This run uses the ASAP7 PDK with modified .lib files. The gates' delay, capacitance and power values were changed, so the results differ from those of the original ASAP7. The other PDK files (.lef, .gds, wire RC) are unchanged.

$ cat config.mk
export PLATFORM = asap7
export DESIGN_NAME = axis_append_a2
export DESIGN_NICKNAME = d
export VERILOG_FILES = /design/src/rtl/axis_append_pkg.sv /design/src/rtl/axis_append_a2.sv
export SDC_FILE = /design/constraint.sdc
export NUM_CORES = 1
export LEC_CHECK = 0
export BUFFER_PORTS_ARGS = -buffer_cell BUFx2_ASAP7_75t_R
export CAP_MARGIN = 30
export CORE_MARGIN = 0.5
export CORE_UTILIZATION = 48
export CORNER = TC
export CTS_CLUSTER_SIZE = 24
export DETAILED_ROUTE_END_ITERATION = 12
export GPL_ROUTABILITY_DRIVEN = 0
export GPL_TIMING_DRIVEN = 0
export PLACE_DENSITY = 0.78
export SYNTH_ARGS = -nofsm -noshare
export SYNTH_HDL_FRONTEND = slang
export SYNTH_SLANG_ARGS = --single-unit
export TC_NLDM_LIB_FILES = /design/modified/asap7sc7p5t_AO_RVT_TT_nldm_211120.lib /design/modified/asap7sc7p5t_INVBUF_RVT_TT_nldm_220122.lib /design/modified/asap7sc7p5t_OA_RVT_TT_nldm_211120.lib /design/modified/asap7sc7p5t_SIMPLE_RVT_TT_nldm_211120.lib /design/modified/asap7sc7p5t_SEQ_RVT_TT_nldm_220123.lib
$ cat constraint.sdc
# times in ps, capacitances in fF
create_clock -name clock -period 285 [get_ports clock]
set_clock_uncertainty 15 [all_clocks]
set_input_delay 14.25 -clock clock [delete_from_list [all_inputs] [get_ports clock]]
set_output_delay 14.25 -clock clock [all_outputs]
set_load 1 [all_outputs]
$ cat src/rtl/axis_append_pkg.sv
// axis_append_pkg: shared FSM state type and counter-width helper for axis_append_a2
package axis_append_pkg;
  typedef enum logic [1:0] {IDLE, HEAD, BODY, TAIL} append_state_e;
  function automatic int cnt_w(int max);
    return $clog2(max + 1);
  endfunction
endpackage

$ cat src/rtl/axis_append_a2.sv
// axis_append_a2: wraps each AXI-Stream packet with head_num header beats and end_num trailer beats.
// Ports: clock/rst (sync, active-high); enable, head_num, end_num, head_value, end_value are
// sampled at packet start; origin_* is the input stream, append_* the output stream.
// Optional macro AXIS_APPEND_A2_STAT_EN adds pkt_cnt, the count of completed wrapped packets.
module axis_append_a2
  import axis_append_pkg::*;
#(
  parameter int DSIZE    = 32,
  parameter int MAX_HEAD = 4,
  parameter int MAX_END  = 4
) (
  input  logic                          clock,
  input  logic                          rst,
  input  logic                          enable,
  input  logic [cnt_w(MAX_HEAD)-1:0]    head_num,
  input  logic [cnt_w(MAX_END)-1:0]     end_num,
  input  logic [DSIZE-1:0]              head_value,
  input  logic [DSIZE-1:0]              end_value,
  input  logic [DSIZE-1:0]              origin_tdata,
  input  logic                          origin_tvalid,
  input  logic                          origin_tlast,
  output logic                          origin_tready,
  output logic [DSIZE-1:0]              append_tdata,
  output logic                          append_tvalid,
  output logic                          append_tlast,
  input  logic                          append_tready
`ifdef AXIS_APPEND_A2_STAT_EN
  ,
  output logic [31:0]                   pkt_cnt
`endif
);
  localparam int HW = cnt_w(MAX_HEAD);
  localparam int EW = cnt_w(MAX_END);
  localparam int CW = HW > EW ? HW : EW;
  append_state_e state, state_nx;
  logic [CW-1:0] cnt, cnt_nx, cnt_inc;
  logic enable_l;
  logic [HW-1:0] head_num_l;
  logic [EW-1:0] end_num_l;
  logic [DSIZE-1:0] head_value_l, end_value_l;
  logic head_done, tail_done;
  assign cnt_inc   = cnt + CW'(1);
  assign head_done = cnt_inc == CW'(head_num_l);
  assign tail_done = cnt_inc == CW'(end_num_l);
  always_comb begin
    state_nx      = state;
    cnt_nx        = cnt;
    origin_tready = 1'b0;
    append_tvalid = 1'b0;
    append_tdata  = head_value_l;
    append_tlast  = 1'b0;
    unique case (state)
      IDLE: if (origin_tvalid) state_nx = (!enable || head_num == '0) ? BODY : HEAD;
      HEAD: begin
        append_tvalid = 1'b1;
        if (append_tready) begin
          cnt_nx   = head_done ? '0 : cnt_inc;
          state_nx = head_done ? BODY : HEAD;
        end
      end
      BODY: begin
        append_tdata  = origin_tdata;
        append_tvalid = origin_tvalid;
        origin_tready = append_tready;
        append_tlast  = origin_tlast & (!enable_l | end_num_l == '0);
        if (origin_tvalid && append_tready && origin_tlast)
          state_nx = (enable_l && end_num_l != '0) ? TAIL : IDLE;
      end
      TAIL: begin
        append_tvalid = 1'b1;
        append_tdata  = end_value_l;
        append_tlast  = tail_done;
        if (append_tready) begin
          cnt_nx   = tail_done ? '0 : cnt_inc;
          state_nx = tail_done ? IDLE : TAIL;
        end
      end
      default: state_nx = IDLE;
    endcase
  end
  always_ff @(posedge clock) begin
    if (rst) begin
      state        <= IDLE;
      cnt          <= '0;
      enable_l     <= 1'b0;
      head_num_l   <= '0;
      end_num_l    <= '0;
      head_value_l <= '0;
      end_value_l  <= '0;
    end else begin
      state <= state_nx;
      cnt   <= cnt_nx;
      // out-of-range counts are clamped once, at latch time
      if (state == IDLE && origin_tvalid) begin
        enable_l     <= enable;
        head_num_l   <= head_num > HW'(MAX_HEAD) ? HW'(MAX_HEAD) : head_num;
        end_num_l    <= end_num > EW'(MAX_END) ? EW'(MAX_END) : end_num;
        head_value_l <= head_value;
        end_value_l  <= end_value;
      end
    end
  end
`ifdef AXIS_APPEND_A2_STAT_EN
  // the accepted tlast beat of a wrapped packet is always its final beat
  always_ff @(posedge clock) begin
    if (rst) pkt_cnt <= '0;
    else if (append_tvalid && append_tready && append_tlast && enable_l) pkt_cnt <= pkt_cnt + 32'd1;
  end
`endif
endmodule

$ cat asap7_excerpts/config.mk
# Some lines of asap7/config.mk
# A value set with ?= is a default, which the design's own settings replace.
export DONT_USE_CELLS          = *x1p*_ASAP7* *xp*_ASAP7*
export DONT_USE_CELLS          += SDF* ICG*
export MIN_ROUTING_LAYER       ?= M2
export MIN_CLK_ROUTING_LAYER   ?= M4
export MAX_ROUTING_LAYER       ?= M7
$ cat asap7_excerpts/tech.lef
# Some lines of asap7/lef/asap7_tech_1x_201209.lef
LAYER M2
  TYPE ROUTING ;
  DIRECTION HORIZONTAL ;
  WIDTH 0.018 ;
  PITCH 0.045 0.036 ;
END M2
LAYER M3
  TYPE ROUTING ;
  DIRECTION VERTICAL ;
  PITCH 0.036 ;
  WIDTH 0.018 ;
END M3
LAYER M4
  TYPE ROUTING ;
  DIRECTION HORIZONTAL ;
  PITCH 0.048 ;
  WIDTH 0.024 ;
END M4
LAYER M5
  TYPE ROUTING ;
  DIRECTION VERTICAL ;
  PITCH 0.048 ;
  WIDTH 0.024 ;
END M5
LAYER M6
  TYPE ROUTING ;
  DIRECTION HORIZONTAL ;
  PITCH 0.064 ;
  WIDTH 0.032 ;
END M6
LAYER M7
  TYPE ROUTING ;
  DIRECTION VERTICAL ;
  PITCH 0.064 ;
  WIDTH 0.032 ;
  TYPE ROUTING ;
  DIRECTION VERTICAL ;
END M7
# Some lines of asap7/lef/asap7sc7p5t_28_R_1x_220121a.lef
SITE asap7sc7p5t
  CLASS CORE ;
  SIZE 0.054 BY 0.270 ;
END asap7sc7p5t
$ cat asap7_excerpts/setRC.tcl
# Some lines of asap7/setRC.tcl
# kohm/um and fF/um, for estimates until the routed wires are extracted.
set_layer_rc -layer M2 -resistance 4.62311E-02 -capacitance 1.84542E-01
set_layer_rc -layer M3 -resistance 3.63251E-02 -capacitance 1.53955E-01
set_layer_rc -layer M4 -resistance 2.03083E-02 -capacitance 1.89434E-01
set_layer_rc -layer M5 -resistance 1.93005E-02 -capacitance 1.71593E-01
set_layer_rc -layer M6 -resistance 1.18619E-02 -capacitance 1.76146E-01
set_layer_rc -layer M7 -resistance 1.25311E-02 -capacitance 1.47030E-01
set_wire_rc -signal -resistance 3.23151E-02 -capacitance 1.73323E-01
set_wire_rc -clock -resistance 5.13971E-02 -capacitance 1.44549E-01
$ cat asap7_excerpts/modified/cells.lib
/* modified .lib: these are not the original PDK's values */
/* An excerpt, not the whole library; the values are the modified ones that the flow read. It holds,
   for a selection of cell families, the type with the most instances after synthesis of the first
   run. It also covers part of the worst setup path after layout of the first run. Delay tables are
   given for some arcs of that path, cut to the rows and columns near its slews and loads. Further
   tables are examples, with their first few index points only. All files have the units and
   conditions of the first. Everything else is left out. */
/* /design/modified/asap7sc7p5t_AO_RVT_TT_nldm_211120.lib (modified) */
library (asap7sc7p5t_AO_RVT_TT_nldm_211120) {
  delay_model : table_lookup;
  capacitive_load_unit (1,ff);
  leakage_power_unit : "1pW";
  time_unit : "1ps";
  voltage_unit : "1V";
  input_threshold_pct_fall : 50;
  input_threshold_pct_rise : 50;
  nom_voltage : 0.7;
  output_threshold_pct_fall : 50;
  output_threshold_pct_rise : 50;
  slew_lower_threshold_pct_fall : 10;
  slew_lower_threshold_pct_rise : 10;
  slew_upper_threshold_pct_fall : 90;
  slew_upper_threshold_pct_rise : 90;
  lu_table_template (delay_template_7x7_x1) {
    variable_1 : input_net_transition;
    variable_2 : total_output_net_capacitance;
  }
  cell (AOI21x1_ASAP7_75t_R) {
    area : 0.11664;
    leakage_power () {
      value : 124.42;
    }
    pin (Y) {
      direction : output;
      function : "(!A1 * !B) + (!A2 * !B)";
      timing () {
        related_pin : "A1";
        timing_sense : negative_unate;
        timing_type : combinational;
        cell_rise (delay_template_7x7_x1) {
          index_1 ("5, 10");
          index_2 ("0.36, 0.72, 1.44");
          values ( \
            "7.07263, 8.3953, 10.9368", \
            "8.1522, 9.46232, 12.019" \
          );
        }
      }
    }
    pin (A1) {
      direction : input;
      capacitance : 1.24602;
      rise_capacitance : 1.23069;
      fall_capacitance : 1.24602;
    }
    pin (A2) {
      direction : input;
      capacitance : 1.07888;
      rise_capacitance : 1.07888;
      fall_capacitance : 1.07796;
    }
    pin (B) {
      direction : input;
      capacitance : 1.27049;
      rise_capacitance : 1.27049;
      fall_capacitance : 1.26829;
    }
  }
}
/* /design/modified/asap7sc7p5t_INVBUF_RVT_TT_nldm_220122.lib (modified) */
library (asap7sc7p5t_INVBUF_RVT_TT_nldm_211120) {
  lu_table_template (delay_template_7x7_x1) {
    variable_1 : input_net_transition;
    variable_2 : total_output_net_capacitance;
  }
  cell (BUFx2_ASAP7_75t_R) {
    area : 0.0729;
    leakage_power () {
      value : 77.7628;
    }
    pin (Y) {
      direction : output;
      function : "A";
      timing () {
        related_pin : "A";
        timing_sense : positive_unate;
        timing_type : combinational;
        cell_fall (delay_template_7x7_x1) {
          index_1 ("5, 10, 20");
          index_2 ("1.44, 2.88");
          values ( \
            "23.2709, 27.1123", \
            "25.3944, 29.2631", \
            "30.0312, 33.7921" \
          );
        }
      }
    }
    pin (A) {
      direction : input;
      capacitance : 0.566336;
      rise_capacitance : 0.566336;
      fall_capacitance : 0.566284;
    }
  }
  cell (BUFx6f_ASAP7_75t_R) {
    area : 0.1458;
    pin (Y) {
      direction : output;
      function : "A";
      timing () {
        related_pin : "A";
        timing_sense : positive_unate;
        timing_type : combinational;
        cell_fall (delay_template_7x7_x1) {
          index_1 ("10, 20, 40");
          index_2 ("2.88, 5.76, 11.52");
          values ( \
            "22.2841, 25.1196, 29.8665", \
            "26.7881, 29.5834, 34.3308", \
            "34.3649, 37.2989, 42.2113" \
          );
        }
      }
    }
    pin (A) {
      direction : input;
      capacitance : 1.27504;
      rise_capacitance : 1.27379;
      fall_capacitance : 1.27504;
    }
  }
  cell (INVx1_ASAP7_75t_R) {
    area : 0.04374;
    leakage_power () {
      value : 29.1605;
    }
    pin (Y) {
      direction : output;
      function : "!A";
    }
    pin (A) {
      direction : input;
      capacitance : 0.657124;
      rise_capacitance : 0.657124;
      fall_capacitance : 0.656826;
    }
  }
  cell (INVx6_ASAP7_75t_R) {
    area : 0.11664;
    pin (Y) {
      direction : output;
      function : "!A";
      timing () {
        related_pin : "A";
        timing_sense : negative_unate;
        timing_type : combinational;
        cell_fall (delay_template_7x7_x1) {
          index_1 ("40, 80");
          index_2 ("5.76, 11.52");
          values ( \
            "17.1191, 23.6805", \
            "22.4458, 31.5662" \
          );
        }
      }
    }
    pin (A) {
      direction : input;
      capacitance : 3.69139;
      rise_capacitance : 3.69139;
      fall_capacitance : 3.69031;
    }
  }
}
/* /design/modified/asap7sc7p5t_OA_RVT_TT_nldm_211120.lib (modified) */
library (asap7sc7p5t_OA_RVT_TT_nldm_211120) {
  lu_table_template (delay_template_7x7_x1) {
    variable_1 : input_net_transition;
    variable_2 : total_output_net_capacitance;
  }
  power_lut_template (power_template_7x7_x1) {
    variable_1 : input_transition_time;
    variable_2 : total_output_net_capacitance;
  }
  cell (OA211x2_ASAP7_75t_R) {
    area : 0.11664;
    leakage_power () {
      value : 125.172;
    }
    pin (Y) {
      direction : output;
      function : "(A1 * B * C) + (A2 * B * C)";
      timing () {
        related_pin : "A2";
        timing_sense : positive_unate;
        timing_type : combinational;
        cell_fall (delay_template_7x7_x1) {
          index_1 ("10, 20");
          index_2 ("1.44, 2.88");
          values ( \
            "45.3841, 50.8469", \
            "49.395, 54.8518" \
          );
        }
      }
      internal_power () {
        related_pin : "C";
        when : "(!A1 * A2 * B)";
        rise_power (power_template_7x7_x1) {
          index_1 ("5, 10");
          index_2 ("1.44, 2.88");
          values ( \
            "0.191574, 0.197866", \
            "0.189567, 0.196001" \
          );
        }
      }
    }
    pin (A1) {
      direction : input;
      capacitance : 0.458806;
      rise_capacitance : 0.454136;
      fall_capacitance : 0.458806;
    }
    pin (A2) {
      direction : input;
      capacitance : 0.485894;
      rise_capacitance : 0.485652;
      fall_capacitance : 0.485894;
    }
    pin (B) {
      direction : input;
      capacitance : 0.370183;
      rise_capacitance : 0.370183;
      fall_capacitance : 0.364296;
    }
    pin (C) {
      direction : input;
      capacitance : 0.380187;
      rise_capacitance : 0.380187;
      fall_capacitance : 0.372105;
    }
  }
}
/* /design/modified/asap7sc7p5t_SIMPLE_RVT_TT_nldm_211120.lib (modified) */
library (asap7sc7p5t_SIMPLE_RVT_TT_nldm_211120) {
  lu_table_template (delay_template_7x7_x1) {
    variable_1 : input_net_transition;
    variable_2 : total_output_net_capacitance;
  }
  power_lut_template (power_template_7x7_x1) {
    variable_1 : input_transition_time;
    variable_2 : total_output_net_capacitance;
  }
  cell (AND3x1_ASAP7_75t_R) {
    area : 0.08748;
    leakage_power () {
      value : 53.4028;
    }
    pin (Y) {
      direction : output;
      function : "(A * B * C)";
      timing () {
        related_pin : "A";
        timing_sense : positive_unate;
        timing_type : combinational;
        cell_rise (delay_template_7x7_x1) {
          index_1 ("5, 10");
          index_2 ("0.72, 1.44");
          values ( \
            "22.7793, 26.713", \
            "24.127, 28.1098" \
          );
        }
      }
    }
    pin (A) {
      direction : input;
      capacitance : 0.690013;
      rise_capacitance : 0.689249;
      fall_capacitance : 0.690013;
    }
    pin (B) {
      direction : input;
      capacitance : 0.647028;
      rise_capacitance : 0.647028;
      fall_capacitance : 0.633088;
    }
    pin (C) {
      direction : input;
      capacitance : 0.646179;
      rise_capacitance : 0.646179;
      fall_capacitance : 0.630954;
    }
  }
  cell (NAND2x1_ASAP7_75t_R) {
    area : 0.08748;
    leakage_power () {
      value : 67.5143;
    }
    pin (Y) {
      direction : output;
      function : "(!A) + (!B)";
      timing () {
        related_pin : "A";
        timing_sense : negative_unate;
        timing_type : combinational;
        cell_rise (delay_template_7x7_x1) {
          index_1 ("5, 10");
          index_2 ("0.72, 1.44, 2.88");
          values ( \
            "11.2073, 14.4086, 20.6526", \
            "13.0599, 16.3663, 22.5895" \
          );
        }
      }
      internal_power () {
        related_pin : "B";
        rise_power (power_template_7x7_x1) {
          index_1 ("5, 10, 20");
          index_2 ("0.72, 1.44");
          values ( \
            "0.176444, 0.183463", \
            "0.169503, 0.175002", \
            "0.162636, 0.16682" \
          );
        }
      }
    }
    pin (A) {
      direction : input;
      capacitance : 1.03969;
      rise_capacitance : 1.03969;
      fall_capacitance : 1.00167;
    }
    pin (B) {
      direction : input;
      capacitance : 1.03985;
      rise_capacitance : 1.03829;
      fall_capacitance : 1.03985;
    }
  }
  cell (NOR2x1_ASAP7_75t_R) {
    area : 0.08748;
    leakage_power () {
      value : 40.2108;
    }
    pin (Y) {
      direction : output;
      function : "(!A * !B)";
      timing () {
        related_pin : "A";
        timing_sense : negative_unate;
        timing_type : combinational;
        cell_rise (delay_template_7x7_x1) {
          index_1 ("5, 10, 20");
          index_2 ("0.72, 1.44");
          values ( \
            "8.35653, 10.8827", \
            "9.71036, 12.2565", \
            "11.8598, 14.693" \
          );
        }
      }
    }
    pin (A) {
      direction : input;
      capacitance : 1.34182;
      rise_capacitance : 1.29142;
      fall_capacitance : 1.34182;
    }
    pin (B) {
      direction : input;
      capacitance : 1.36302;
      rise_capacitance : 1.36302;
      fall_capacitance : 1.35971;
    }
  }
  cell (OR3x1_ASAP7_75t_R) {
    area : 0.08748;
    leakage_power () {
      value : 92.8593;
    }
    pin (Y) {
      direction : output;
      function : "(A) + (B) + (C)";
      timing () {
        related_pin : "A";
        timing_sense : positive_unate;
        timing_type : combinational;
        cell_fall (delay_template_7x7_x1) {
          index_1 ("20, 40");
          index_2 ("1.44, 2.88, 5.76");
          values ( \
            "32.9105, 38.7651, 48.9711", \
            "38.4082, 44.3262, 54.5046" \
          );
        }
      }
    }
    pin (A) {
      direction : input;
      capacitance : 0.573764;
      rise_capacitance : 0.573764;
      fall_capacitance : 0.57173;
    }
    pin (B) {
      direction : input;
      capacitance : 0.53647;
      rise_capacitance : 0.525491;
      fall_capacitance : 0.53647;
    }
    pin (C) {
      direction : input;
      capacitance : 0.536748;
      rise_capacitance : 0.524744;
      fall_capacitance : 0.536748;
    }
  }
  cell (XOR2x2_ASAP7_75t_R) {
    area : 0.16038;
    leakage_power () {
      value : 150.756;
    }
    pin (Y) {
      direction : output;
      function : "(A * !B) + (!A * B)";
      timing () {
        related_pin : "A";
        timing_sense : positive_unate;
        timing_type : combinational;
        when : "!B";
        cell_rise (delay_template_7x7_x1) {
          index_1 ("5, 10, 20");
          index_2 ("1.44, 2.88");
          values ( \
            "27.1009, 31.697", \
            "28.5201, 33.1131", \
            "31.1516, 35.7232" \
          );
        }
      }
    }
    pin (A) {
      direction : input;
      capacitance : 0.930045;
      rise_capacitance : 0.847538;
      fall_capacitance : 0.930045;
    }
    pin (B) {
      direction : input;
      capacitance : 0.981751;
      rise_capacitance : 0.981751;
      fall_capacitance : 0.97398;
    }
  }
}
/* /design/modified/asap7sc7p5t_SEQ_RVT_TT_nldm_220123.lib (modified) */
library (asap7sc7p5t_SEQ_RVT_TT_nldm_220123) {
  lu_table_template (delay_template_7x7) {
    variable_1 : input_net_transition;
    variable_2 : total_output_net_capacitance;
  }
  power_lut_template (passive_power_template_7x1) {
    variable_1 : input_transition_time;
  }
  cell (DFFHQNx1_ASAP7_75t_R) {
    area : 0.2916;
    leakage_power () {
      value : 190.682;
    }
    pin (QN) {
      direction : output;
      function : "IQN";
      timing () {
        related_pin : "CLK";
        timing_sense : non_unate;
        timing_type : rising_edge;
        cell_rise (delay_template_7x7) {
          index_1 ("20, 40");
          index_2 ("1.44, 2.88");
          values ( \
            "59.5869, 67.9209", \
            "65.26, 73.6001" \
          );
        }
      }
    }
    pin (CLK) {
      direction : input;
      capacitance : 0.450999;
      rise_capacitance : 0.450744;
      fall_capacitance : 0.450999;
      internal_power () {
        when : "(!D * !QN)";
        fall_power (passive_power_template_7x1) {
          index_1 ("5, 10");
          values ( \
            "0.453331, 0.45062" \
          );
        }
      }
    }
    pin (D) {
      direction : input;
      capacitance : 0.530881;
      rise_capacitance : 0.530881;
      fall_capacitance : 0.527921;
    }
    ff (IQN,IQNN) {
      clocked_on : "CLK";
      next_state : "!D";
    }
  }
}
The following results are with the modified .lib, not the original.
* The excerpt's cells in the synthesized netlist of the first run
** Instances and area
- NAND2x1 :: count 101, total area 8.835 sq um
- OA211x2 :: count 99, total area 11.547 sq um
- BUFx2 :: count 90, total area 6.561 sq um
- DFFHQNx1 :: count 76, total area 22.162 sq um
- AOI21x1 :: count 34, total area 3.966 sq um
- AND3x1 :: count 13, total area 1.137 sq um
- INVx1 :: count 11, total area 0.481 sq um
- BUFx6f :: count 8, total area 1.166 sq um
- NOR2x1 :: count 7, total area 0.612 sq um
- OR3x1 :: count 7, total area 0.612 sq um
- XOR2x2 :: count 4, total area 0.642 sq um
- other types (19) :: count 39, total area 4.782 sq um
- total :: count 489, total area 62.504 sq um

* Slew, load and delay along the final worst setup path of the first run
Loads are pin plus wire capacitance. Wire resistance can move a delay away from a plain table lookup.
** Start of the path
- Kind :: reg2reg
- Clock arrival at the launching flip-flop :: 82.5 ps
** Arc by arc
- DFFHQNx1 :: pins CLK -> QN, edges rise -> rise, wire delay to the input 0.0 ps, input slew 29.1 ps, load capacitance 1.98 fF, cell delay 65.2 ps
- BUFx3 :: pins A -> Y, edges rise -> rise, wire delay to the input 0.0 ps, input slew 31.2 ps, load capacitance 13.23 fF, cell delay 49.3 ps
- INVx6 :: pins A -> Y, edges rise -> fall, wire delay to the input 2.4 ps, input slew 57.5 ps, load capacitance 7.03 fF, cell delay 20.9 ps
- OR3x1 :: pins A -> Y, edges fall -> fall, wire delay to the input 0.3 ps, input slew 25.0 ps, load capacitance 2.26 fF, cell delay 37.5 ps
- BUFx6f :: pins A -> Y, edges fall -> fall, wire delay to the input 0.2 ps, input slew 22.7 ps, load capacitance 8.31 fF, cell delay 32.3 ps
- BUFx12f :: pins A -> Y, edges fall -> fall, wire delay to the input 1.1 ps, input slew 19.3 ps, load capacitance 13.42 fF, cell delay 30.0 ps
- BUFx12f :: pins A -> Y, edges fall -> fall, wire delay to the input 1.2 ps, input slew 18.3 ps, load capacitance 7.31 fF, cell delay 26.7 ps
- OA211x2 :: pins A2 -> Y, edges fall -> fall, wire delay to the input 2.4 ps, input slew 14.7 ps, load capacitance 0.73 fF, cell delay 44.6 ps
- BUFx2 :: pins A -> Y, edges fall -> fall, wire delay to the input 0.1 ps, input slew 17.9 ps, load capacitance 0.60 fF, cell delay 26.8 ps
** End of the path
- Arrival :: 423.6 ps
- Data required time :: 350.0 ps
- Path slack :: -73.6 ps

The following results are with the modified .lib, not the original.
==> results of run 1 <==
==> sequential cells by signal (all words and copies together), names as in the netlist <==
| signal | flops |
|---|---|
| cnt | 3 |
| enable_l | 1 |
| end_num_l | 3 |
| end_value_l | 32 |
| head_num_l | 3 |
| head_value_l | 32 |
| state | 2 |
==> area by class of cell <==
cell class                 instances  area [um2]
buffer                           107        11.1
clock buffer                      15        2.08
clock inverter                     1      0.0729
fill                             662        39.7
inverter                          12       0.612
multi-input combinational        294        31.3
sequential                        76        22.2
tap                               84        2.45
timing repair buffer             250        19.2
==> placed cells by master, fill, tap and decap left out, types with 3 or more instances in the layout <==
master	count
BUFx2	287
BUFx6f	17
OR3x1	7
OA211x2	99
AOI21x1	34
BUFx12f	12
NOR2x1	7
NAND2x2	5
BUFx4	9
BUFx3	38
OA21x2	6
DFFHQNx1	76
BUFx10	4
AO21x1	5
BUFx4f	3
NAND2x1	96
AND3x1	13
INVx1	10
XOR2x2	4
==> critical path, cell delays in order, from the launching register on <==
cell      delay, ps
DFFHQNx1         65
BUFx3            49
INVx6            21
OR3x1            38
BUFx6f           32
BUFx12f          30
BUFx12f          27
OA211x2          45
BUFx2            27
==> metal layers <==
layer | global-route usage (%) | vias to the layer above | part of all wire (%)
M1 | - | 2168 | -
M2 | 28.3 | 2877 | 38
M3 | 24.7 | 389 | 48
M4 | 3.61 | 81 | 11
M5 | 4.06 | 0 | 3.5
M6 | 0 | 0 | 0
M7 | 0 | - | 0
==> per-stage QoR <==
step | power, W | hold WS, ps | instance area (um2)
floorplan | 0.000601 | -4.47 | 62.8
global placement | 0.000692 | 26.8 | 75.6
detailed placement | 0.000696 | 27.5 | 75.6
CTS | 0.00101 | 1.83 | 88.2
global route | 0.00105 | 0.0464 | 88.9
finish | 0.00101 | 5.11 | 88.9
==> synth_stat cells (all sizes together) <==
cell and number:
OA21 6, AND2 2, XOR2 4, OR4 2, INV 12, OR3 7
AND3 13, OAI21 1, AND4 2, NAND3 1, OA33 1, AOI21 34
AOI221 1, NAND2 101, AO33 1, OA31 2, XNOR2 2, AO22 1
OA211 99, AO21 5, DFFHQN 76, NOR2 7, BUF 107, AO221 1
AO31 1
==> worst paths after layout <==
| path | cells past startpoint | slack [ps] | endpoint | startpoint |
|---|---|---|---|---|
| setup / recovery | 8 | -74 | end_value_l[27]$_SDFFE_PP0P_ | state[0]$_SDFFE_PP0P_ |
| hold / removal | 4 | 5 | head_value_l[14]$_SDFFE_PP0P_ | head_value[14] |
| setup reg to reg | 8 | -74 | end_value_l[27]$_SDFFE_PP0P_ | state[0]$_SDFFE_PP0P_ |
| hold reg to reg | 2 | 78 | cnt[0]$_SDFFE_PP0P_ | cnt[0]$_SDFFE_PP0P_ |
==> power groups by stage <==
stage / combinational (W) / sequential (W) / clock (W)
6_report: 0.000438 / 0.000324 / 0.000252
5_1_grt: 0.000455 / 0.000327 / 0.000267
4_1_cts: 0.000436 / 0.000324 / 0.000254
3_5_place_dp: 0.000361 / 0.000335 / 0
3_3_place_gp: 0.000358 / 0.000334 / 0
2_1_floorplan: 0.000270 / 0.000331 / 0
==> logic make-up after synthesis <==
| group | share of synthesized area (%) |
|---|---|
| flops | 35.5 |
| simple gates | 19.1 |
| buf+inv | 14.9 |
| xor+xnor | 1.54 |
| compound gates | 29.0 |
==> repair_timing <==
action,CTS,global route
gates resized for setup,86,4
pin swaps,9,5
setup buffers,7,0
cloned,6,0
endpoints found under the hold margin,76,10
setup endpoints to repair,104,110
hold buffers,86,10
==> flow_summary.ini, run 1 <==
[status]
status = finished, violations left
violations = negative setup slack

[power_and_ir_drop]
vdd_drop_max_uv = 3620
p_int_w = 0.000691
seqPwrFrac_pct = 32.0
swShare_pct = 31.8
pwr-share-clk_pct = 24.9
pwr-share-comb_pct = 43.1
leakage_nw = 57.8
p_switching_w = 0.000323
p_per_area_nw_per_um2 = 11400

[place]
io_buffer_count = 142
dp_hpwl_um = 1070
dp_slack_ps = -41.7
placedCellCount = 715

[worst_setup_path]
cp_max_fo = 10
cp.required_ps = 350
end_kind = flop
crit_arrival_ps = 424
worstSetupPathType = flop to flop
cp-start-kind = flop

[sta]
tightest_slew_ps = 94.7
slew_headroom_pct = 70.4
max_freq_mhz = 2790
finalWorstSetupSlack_ps = -73.6
slew_violations = 0
final.period_utilization_pct = 126
setup-violations-final = 109
final.min_clock_period_ps = 359
setup-tns-final_ps = -7062
final_hold_viol_count = 0
rsz0062_at_grt = yes

[worst_hold_path]
min_path_type = primary input to flop

[die]
io_pins = 143
core-area_um2 = 129
fp.dieW_um = 12.4
start_util_pct = 48.6
rows = 42
die_area_um2 = 154
die-height_um = 12.4

[cts]
clk_pin_slew_ps = 29
worstSkewPairLatency_ps = 83
htree_levels = 3
cts_root_buf = BUFx4
cts_buffer_depth = 2
clock_sinks = 76
cts_buffers = 9
cts_tree = done

[drt]
vias = 5515
wl_m3_um = 733
final_antenna_net_count = 0
drc = 0
routed-wl-m4_um = 161
drt_iter0_markers = 64
drt_pass1_iterations = 3
wirelength_um = 1530
wire_per_inst_um = 1.83
via_per_inst = 6.57
wl_m2_um = 583

[yosys]
synth-seq-cells = 76
synth_fp_nets = 597
synth_seq_area_share_pct = 35.5
synth_area_leaders = DFFHQNx1 (35%), OA211x2 (18%), NAND2x1 (14%)
syn-cell-area_um2 = 62.5
yosysWarnings = 1
netlist.area_leader.share_pct = 35.5
syn_inst = 489
ys_types = 30
yosys.area.top_type = DFFHQNx1
syn_area_per_cell_um2 = 0.128

[global_route]
grt.overflow.total = 0
grt_pass1_vias = 5205
grt_max_degree = 13
grt.total_usage_pct = 12.4
grt_pass1_wl_um = 2410

[layout]
fin_util_pct = 69.1
fin_cells = 839
final_nets = 858
antenna_cells = 0
drive_above_1_share_pct = 66.0
area_delta_synth_final_pct = 42.3

[flow_run]
maxCapViolCount = 0
No activity file was read; power rests on OpenSTA's default activity.
==> run 2: changes to the inputs <==
--- a/config.mk
+++ b/config.mk
@@ -16,4 +16,5 @@
 export GPL_TIMING_DRIVEN = 0
 export PLACE_DENSITY = 0.78
+export SLEW_MARGIN = 20
 export SYNTH_ARGS = -nofsm -noshare
 export SYNTH_HDL_FRONTEND = slang
--- a/constraint.sdc
+++ b/constraint.sdc
@@ -4,3 +4,3 @@
 set_input_delay 14.25 -clock clock [delete_from_list [all_inputs] [get_ports clock]]
 set_output_delay 14.25 -clock clock [all_outputs]
-set_load 1 [all_outputs]
+set_load 0.5 [all_outputs]
The following results are with the modified .lib, not the original.
==> flow_summary.ini, run 2 (same netlist as run 1, synthesis figures left out) <==
[sta]
slew_violations = 0
final.min_clock_period_ps = 356
setup-tns-final_ps = -6398
slew_headroom_pct = 70.7
tightest_slew_ps = 93.7
final_hold_viol_count = 0
rsz0062_at_grt = yes
setup-violations-final = 111
finalWorstSetupSlack_ps = -70.9
final.period_utilization_pct = 125
max_freq_mhz = 2810

[drt]
wl_m3_um = 856
drt_iter0_markers = 118
drc = 0
wire_per_inst_um = 1.96
final_antenna_net_count = 0
routed-wl-m4_um = 188
vias = 5852
via_per_inst = 6.70
wl_m2_um = 615
drt_pass1_iterations = 4
wirelength_um = 1710

[power_and_ir_drop]
p_switching_w = 0.000332
leakage_nw = 62.8
p_per_area_nw_per_um2 = 11100
seqPwrFrac_pct = 30.8
pwr-share-comb_pct = 45.1
p_total_w = 0.00106
pwr-share-clk_pct = 24.1
vdd_drop_max_uv = 3820
swShare_pct = 31.5
p_int_w = 0.000723

[worst_setup_path]
cp-startpoint = state[0]$_SDFFE_PP0P_
cp.required_ps = 256
slowest_delay_ps = 64
worst-r2r-setup-slack_ps = -68
r2r_start = state[0]$_SDFFE_PP0P_
path_delay_family = buffers and inverters
cp_max_fo = 7
reg2regPathDepth = 9
crit_arrival_ps = 327
cp-start-kind = flop
crit_end = append_tdata[26]
end_kind = output pin
critical_path.slowest_cell = DFFHQNx1
worstSetupPathDepth = 6
worstSetupPathType = flop to output pin
timing.rr.end = end_value_l[0]$_SDFFE_PP0P_
critPathBufInv = 4
crit_chain = BUFx3 > BUFx12f > BUFx12f > OA211x2 > AOI21x1 > BUFx3

[global_route]
grt_pass1_vias = 5388
grt.total_usage_pct = 13.3
grt_max_degree = 13
grt_pass1_wl_um = 2550
grt.overflow.total = 0

[die]
io_pins = 143
start_util_pct = 48.6
core-area_um2 = 129
rows = 42
fp.dieW_um = 12.4
die-height_um = 12.4
die_area_um2 = 154

[worst_hold_path]
min_path_type = primary input to flop

[layout]
area_delta_synth_final_pct = 52.0
reg.largest.list = end_value_l (32), head_value_l (32)
layout_common_cells = BUFx2 (301), OA211x2 (99), NAND2x1 (95)
drive_above_1_share_pct = 67.7
layout_commonest_cell = BUFx2
final_nets = 893
antenna_cells = 0
design_area_um2 = 95.0

[cts]
cts_buffer_depth = 2
htree_levels = 3
cts_root_buf = BUFx4
cts_buffers = 9
clk_pin_slew_ps = 30
clock_sinks = 76
cts_tree = done
worstSkewPairLatency_ps = 82

[place]
dp_hpwl_um = 1070
dpl-instance-area_um2 = 75.6
io_buffer_count = 142
dp_slack_ps = -41.7

[flow_run]
maxCapViolCount = 0

[status]
violations = negative setup slack
status = finished, violations left
[run 2: tightest hold or removal path, cell delays in order]
cell	delay [ps]
BUFx2	19
BUFx2	22
BUFx2	22
OA211x2	42
[run 2: area by class of cell]
| cell class | count | area, um2 |
|---|---|---|
| Fill cell | 591 | 33.6 |
| Multi-Input combinational cell | 294 | 31.6 |
| Timing Repair Buffer | 353 | 29.5 |
| Sequential cell | 76 | 22.2 |
| Buffer | 39 | 6.49 |
| Tap cell | 84 | 2.45 |
| Clock buffer | 15 | 2.08 |
| Inverter | 12 | 0.642 |
| Clock inverter | 1 | 0.0729 |
[run 2: repair_timing]
item,4_1_cts,5_1_grt
endpoints found under the setup margin,104,110
hold buffers,140,41
hold endpoints to repair,76,37
pin swaps,19,34
setup buffers,10,4
cloned,16,0
resized for setup,135,17
[run 2: power groups by stage]
stage	logic (W)	clock network, W	registers, W
floorplan	0.000263	0	0.000331
global placement	0.000352	0	0.000334
detailed placement	0.000355	0	0.000335
CTS	0.000452	0.000254	0.000324
global route	0.000493	0.000268	0.000328
finish	0.000476	0.000254	0.000325
[run 2: how the worst min path moves through the flow]
stage,cells after the start,start,to,slack (ps)
floorplan,1,rst,state[1]$_SDFFE_PP0P_,-4
global placement,2,rst,state[1]$_SDFFE_PP0P_,27
detailed placement,2,rst,state[1]$_SDFFE_PP0P_,28
CTS,4,origin_tvalid,state[1]$_SDFFE_PP0P_,-24
global route,4,end_value[24],end_value_l[24]$_SDFFE_PP0P_,0.02
finish,4,end_value[24],end_value_l[24]$_SDFFE_PP0P_,4
[run 2: metrics by stage]
step | cells | hold WS [ps] | util [%]
floorplan | 489 | -4.47 | -
global placement | 715 | 26.8 | 58.8
detailed placement | 715 | 27.5 | 58.8
CTS | 836 | -24.1 | 70.9
global route | 874 | 0.0172 | 73.9
finish | 874 | 4.19 | 73.9
[run 2: routing by layer]
metal  track usage [%]  up-vias  part of all wire [%]
M7                   0        -                     0
M6                   0        0                     0
M5                3.61        0                   3.1
M4                3.74       96                    11
M3                27.2      460                    50
M2                30.1     3058                    36
M1                   -     2238                     -
==> run 3: changes to the inputs <==
Clock period 285 ps to 300 ps, I/O delays scaled along.
The following results are with the modified .lib, not the original.
==> flow_summary.ini, run 3 (same netlist as run 1, synthesis figures left out) <==
[sta]
max_freq_mhz = 2830
slew_violations = 0
tightest_slew_ps = 95.3
finalWorstSetupSlack_ps = -53.2
setup-violations-final = 104
slew_headroom_pct = 70.2
final.min_clock_period_ps = 353
final_hold_viol_count = 0
setup-tns-final_ps = -4751
rsz0062_at_grt = yes
final.period_utilization_pct = 118

[worst_setup_path]
critPathBufInv = 3
cp.required_ps = 270
reg2regPathDepth = 8
end_kind = output pin
cp-start-kind = flop
crit_arrival_ps = 323
cp_max_fo = 10
crit_end = append_tdata[21]
r2r_start = state[0]$_SDFFE_PP0P_
crit_top_cell = BUFx3
path_delay_family = buffers and inverters
timing.rr.end = end_value_l[26]$_SDFFE_PP0P_
worst-r2r-setup-slack_ps = -50
worstSetupPathDepth = 5
critical_path.slowest_cell = DFFHQNx1
crit_chain = BUFx3 > BUFx3 > OA211x2 > AOI21x1 > BUFx2
cp-startpoint = state[0]$_SDFFE_PP0P_
slowest_delay_ps = 65
worstSetupPathType = flop to output pin

[power_and_ir_drop]
p_switching_w = 0.000295
swShare_pct = 31.7
p_per_area_nw_per_um2 = 10700
pwr-share-clk_pct = 25.6
p_int_w = 0.000637
seqPwrFrac_pct = 33.1
leakage_nw = 55.6
vdd_drop_max_uv = 3450
pwr-share-comb_pct = 41.3

[place]
io_buffer_count = 142
dp_hpwl_um = 1080

[drt]
drc = 0
wirelength_um = 1530
via_per_inst = 6.60
drt_pass1_iterations = 4
final_antenna_net_count = 0
vias = 5526
drt_iter0_markers = 105
wire_per_inst_um = 1.83

[global_route]
grt_max_degree = 13
grt.overflow.total = 0
m3_usage_pct = 25.7
grt_pass1_vias = 5414
grt.total_usage_pct = 12.5
use_m4_pct = 3.50
grt_pass1_wl_um = 2420
use_m2_pct = 27.3
busiest_layer = M2

[flow_run]
maxCapViolCount = 0

[die]
start_util_pct = 48.6
die_area_um2 = 154
rows = 42
io_pins = 143
fp.dieW_um = 12.4
core-area_um2 = 129
die-height_um = 12.4

[cts]
clock_sinks = 76
htree_levels = 3
clk_pin_slew_ps = 30
cts_buffers = 9
cts_buffer_depth = 2
worstSkewPairLatency_ps = 83
cts_root_buf = BUFx4
cts_tree = done

[layout]
drive_above_1_share_pct = 65.6
layout_commonest_cell = BUFx2
area_delta_synth_final_pct = 39.2
layout_common_cells = BUFx2 (296), NAND2x1 (100), OA211x2 (99)
num-fill-cells = 640
antenna_cells = 0
final_nets = 856
reg.largest.list = end_value_l (32), head_value_l (32)
fin_util_pct = 67.7

[worst_hold_path]
min_path_type = primary input to flop

[status]
status = finished, violations left
violations = negative setup slack
==> run 3: changes by cell type in the layout (fill, tap and decap cells not counted), sizes merged <==
| cell | delta |
|---|---|
| BUF | -37 |
==> run 3: layer usage <==
layer	wire length (um)	vias up
M1	-	2164
M5	58	0
M6	0	0
M2	559	2874
M3	755	396
M4	160	92
M7	0	-
==> run 3: stage by stage <==
step / hold slack, ps / worst slack [ps] / area (um2) / total power [W] / cells
2_1_floorplan: -3.72 / -7.19 / 62.7 / 0.000563 / 489
3_3_place_gp: 28.3 / -23.3 / 75.5 / 0.000651 / 715
3_5_place_dp: 29.2 / -24.5 / 75.5 / 0.000653 / 715
4_1_cts: 0.983 / -54.3 / 86.1 / 0.000927 / 827
5_1_grt: 0.0641 / -68.3 / 87.0 / 0.000964 / 837
6_report: 5.05 / -53.2 / 87.0 / 0.000933 / 837
==> run 3: worst min path at each step <==
| stage | from | endpoint | slack (ps) | cells past startpoint |
|---|---|---|---|---|
| 2_1_floorplan | rst | state[1]$_SDFFE_PP0P_ | -4 | 1 |
| 3_3_place_gp | rst | state[1]$_SDFFE_PP0P_ | 28 | 2 |
| 3_5_place_dp | rst | state[1]$_SDFFE_PP0P_ | 29 | 2 |
| 4_1_cts | append_tready | state[0]$_SDFFE_PP0P_ | 1 | 5 |
| 5_1_grt | end_num[2] | end_num_l[2]$_SDFFE_PP0P_ | 0.06 | 4 |
| 6_report | head_value[22] | head_value_l[22]$_SDFFE_PP0P_ | 5 | 4 |
==> run 3: worst min-delay path, delay by kind of cell <==
kind            cells  cell delay, ps
buf+inv             3              66
compound gates      1              41
==> run 3: final cells by class <==
class | instances | area, um2 | area share [%]
Clock buffer | 15 | 2.08 | 2.40
Multi-Input combinational cell | 294 | 31.1 | 35.7
Sequential cell | 76 | 22.2 | 25.5
Clock inverter | 1 | 0.0729 | 0.0838
Buffer | 107 | 9.94 | 11.4
Tap cell | 84 | 2.45 | 2.82
Inverter | 12 | 0.612 | 0.704
Timing Repair Buffer | 248 | 18.6 | 21.4
==> run 3: power by group through the flow <==
stage | registers [W] | logic (W) | clock network (W)
after global placement | 0.000317 | 0.000333 | 0
after CTS | 0.000308 | 0.000379 | 0.000240
after global routing | 0.000311 | 0.000402 | 0.000251
after detailed placement | 0.000318 | 0.000335 | 0
final | 0.000308 | 0.000385 | 0.000239
after floorplan | 0.000315 | 0.000249 | 0
==> run 3: repair_timing <==
item | 4_1_cts | 5_1_grt
endpoints found under the hold margin | 76 | 8
setup endpoints to repair | 104 | 104
cloned | 1 | 0
resized for setup | 48 | 6
setup buffers | 8 | 2
hold buffers | 87 | 8
pin swaps | 2 | 5
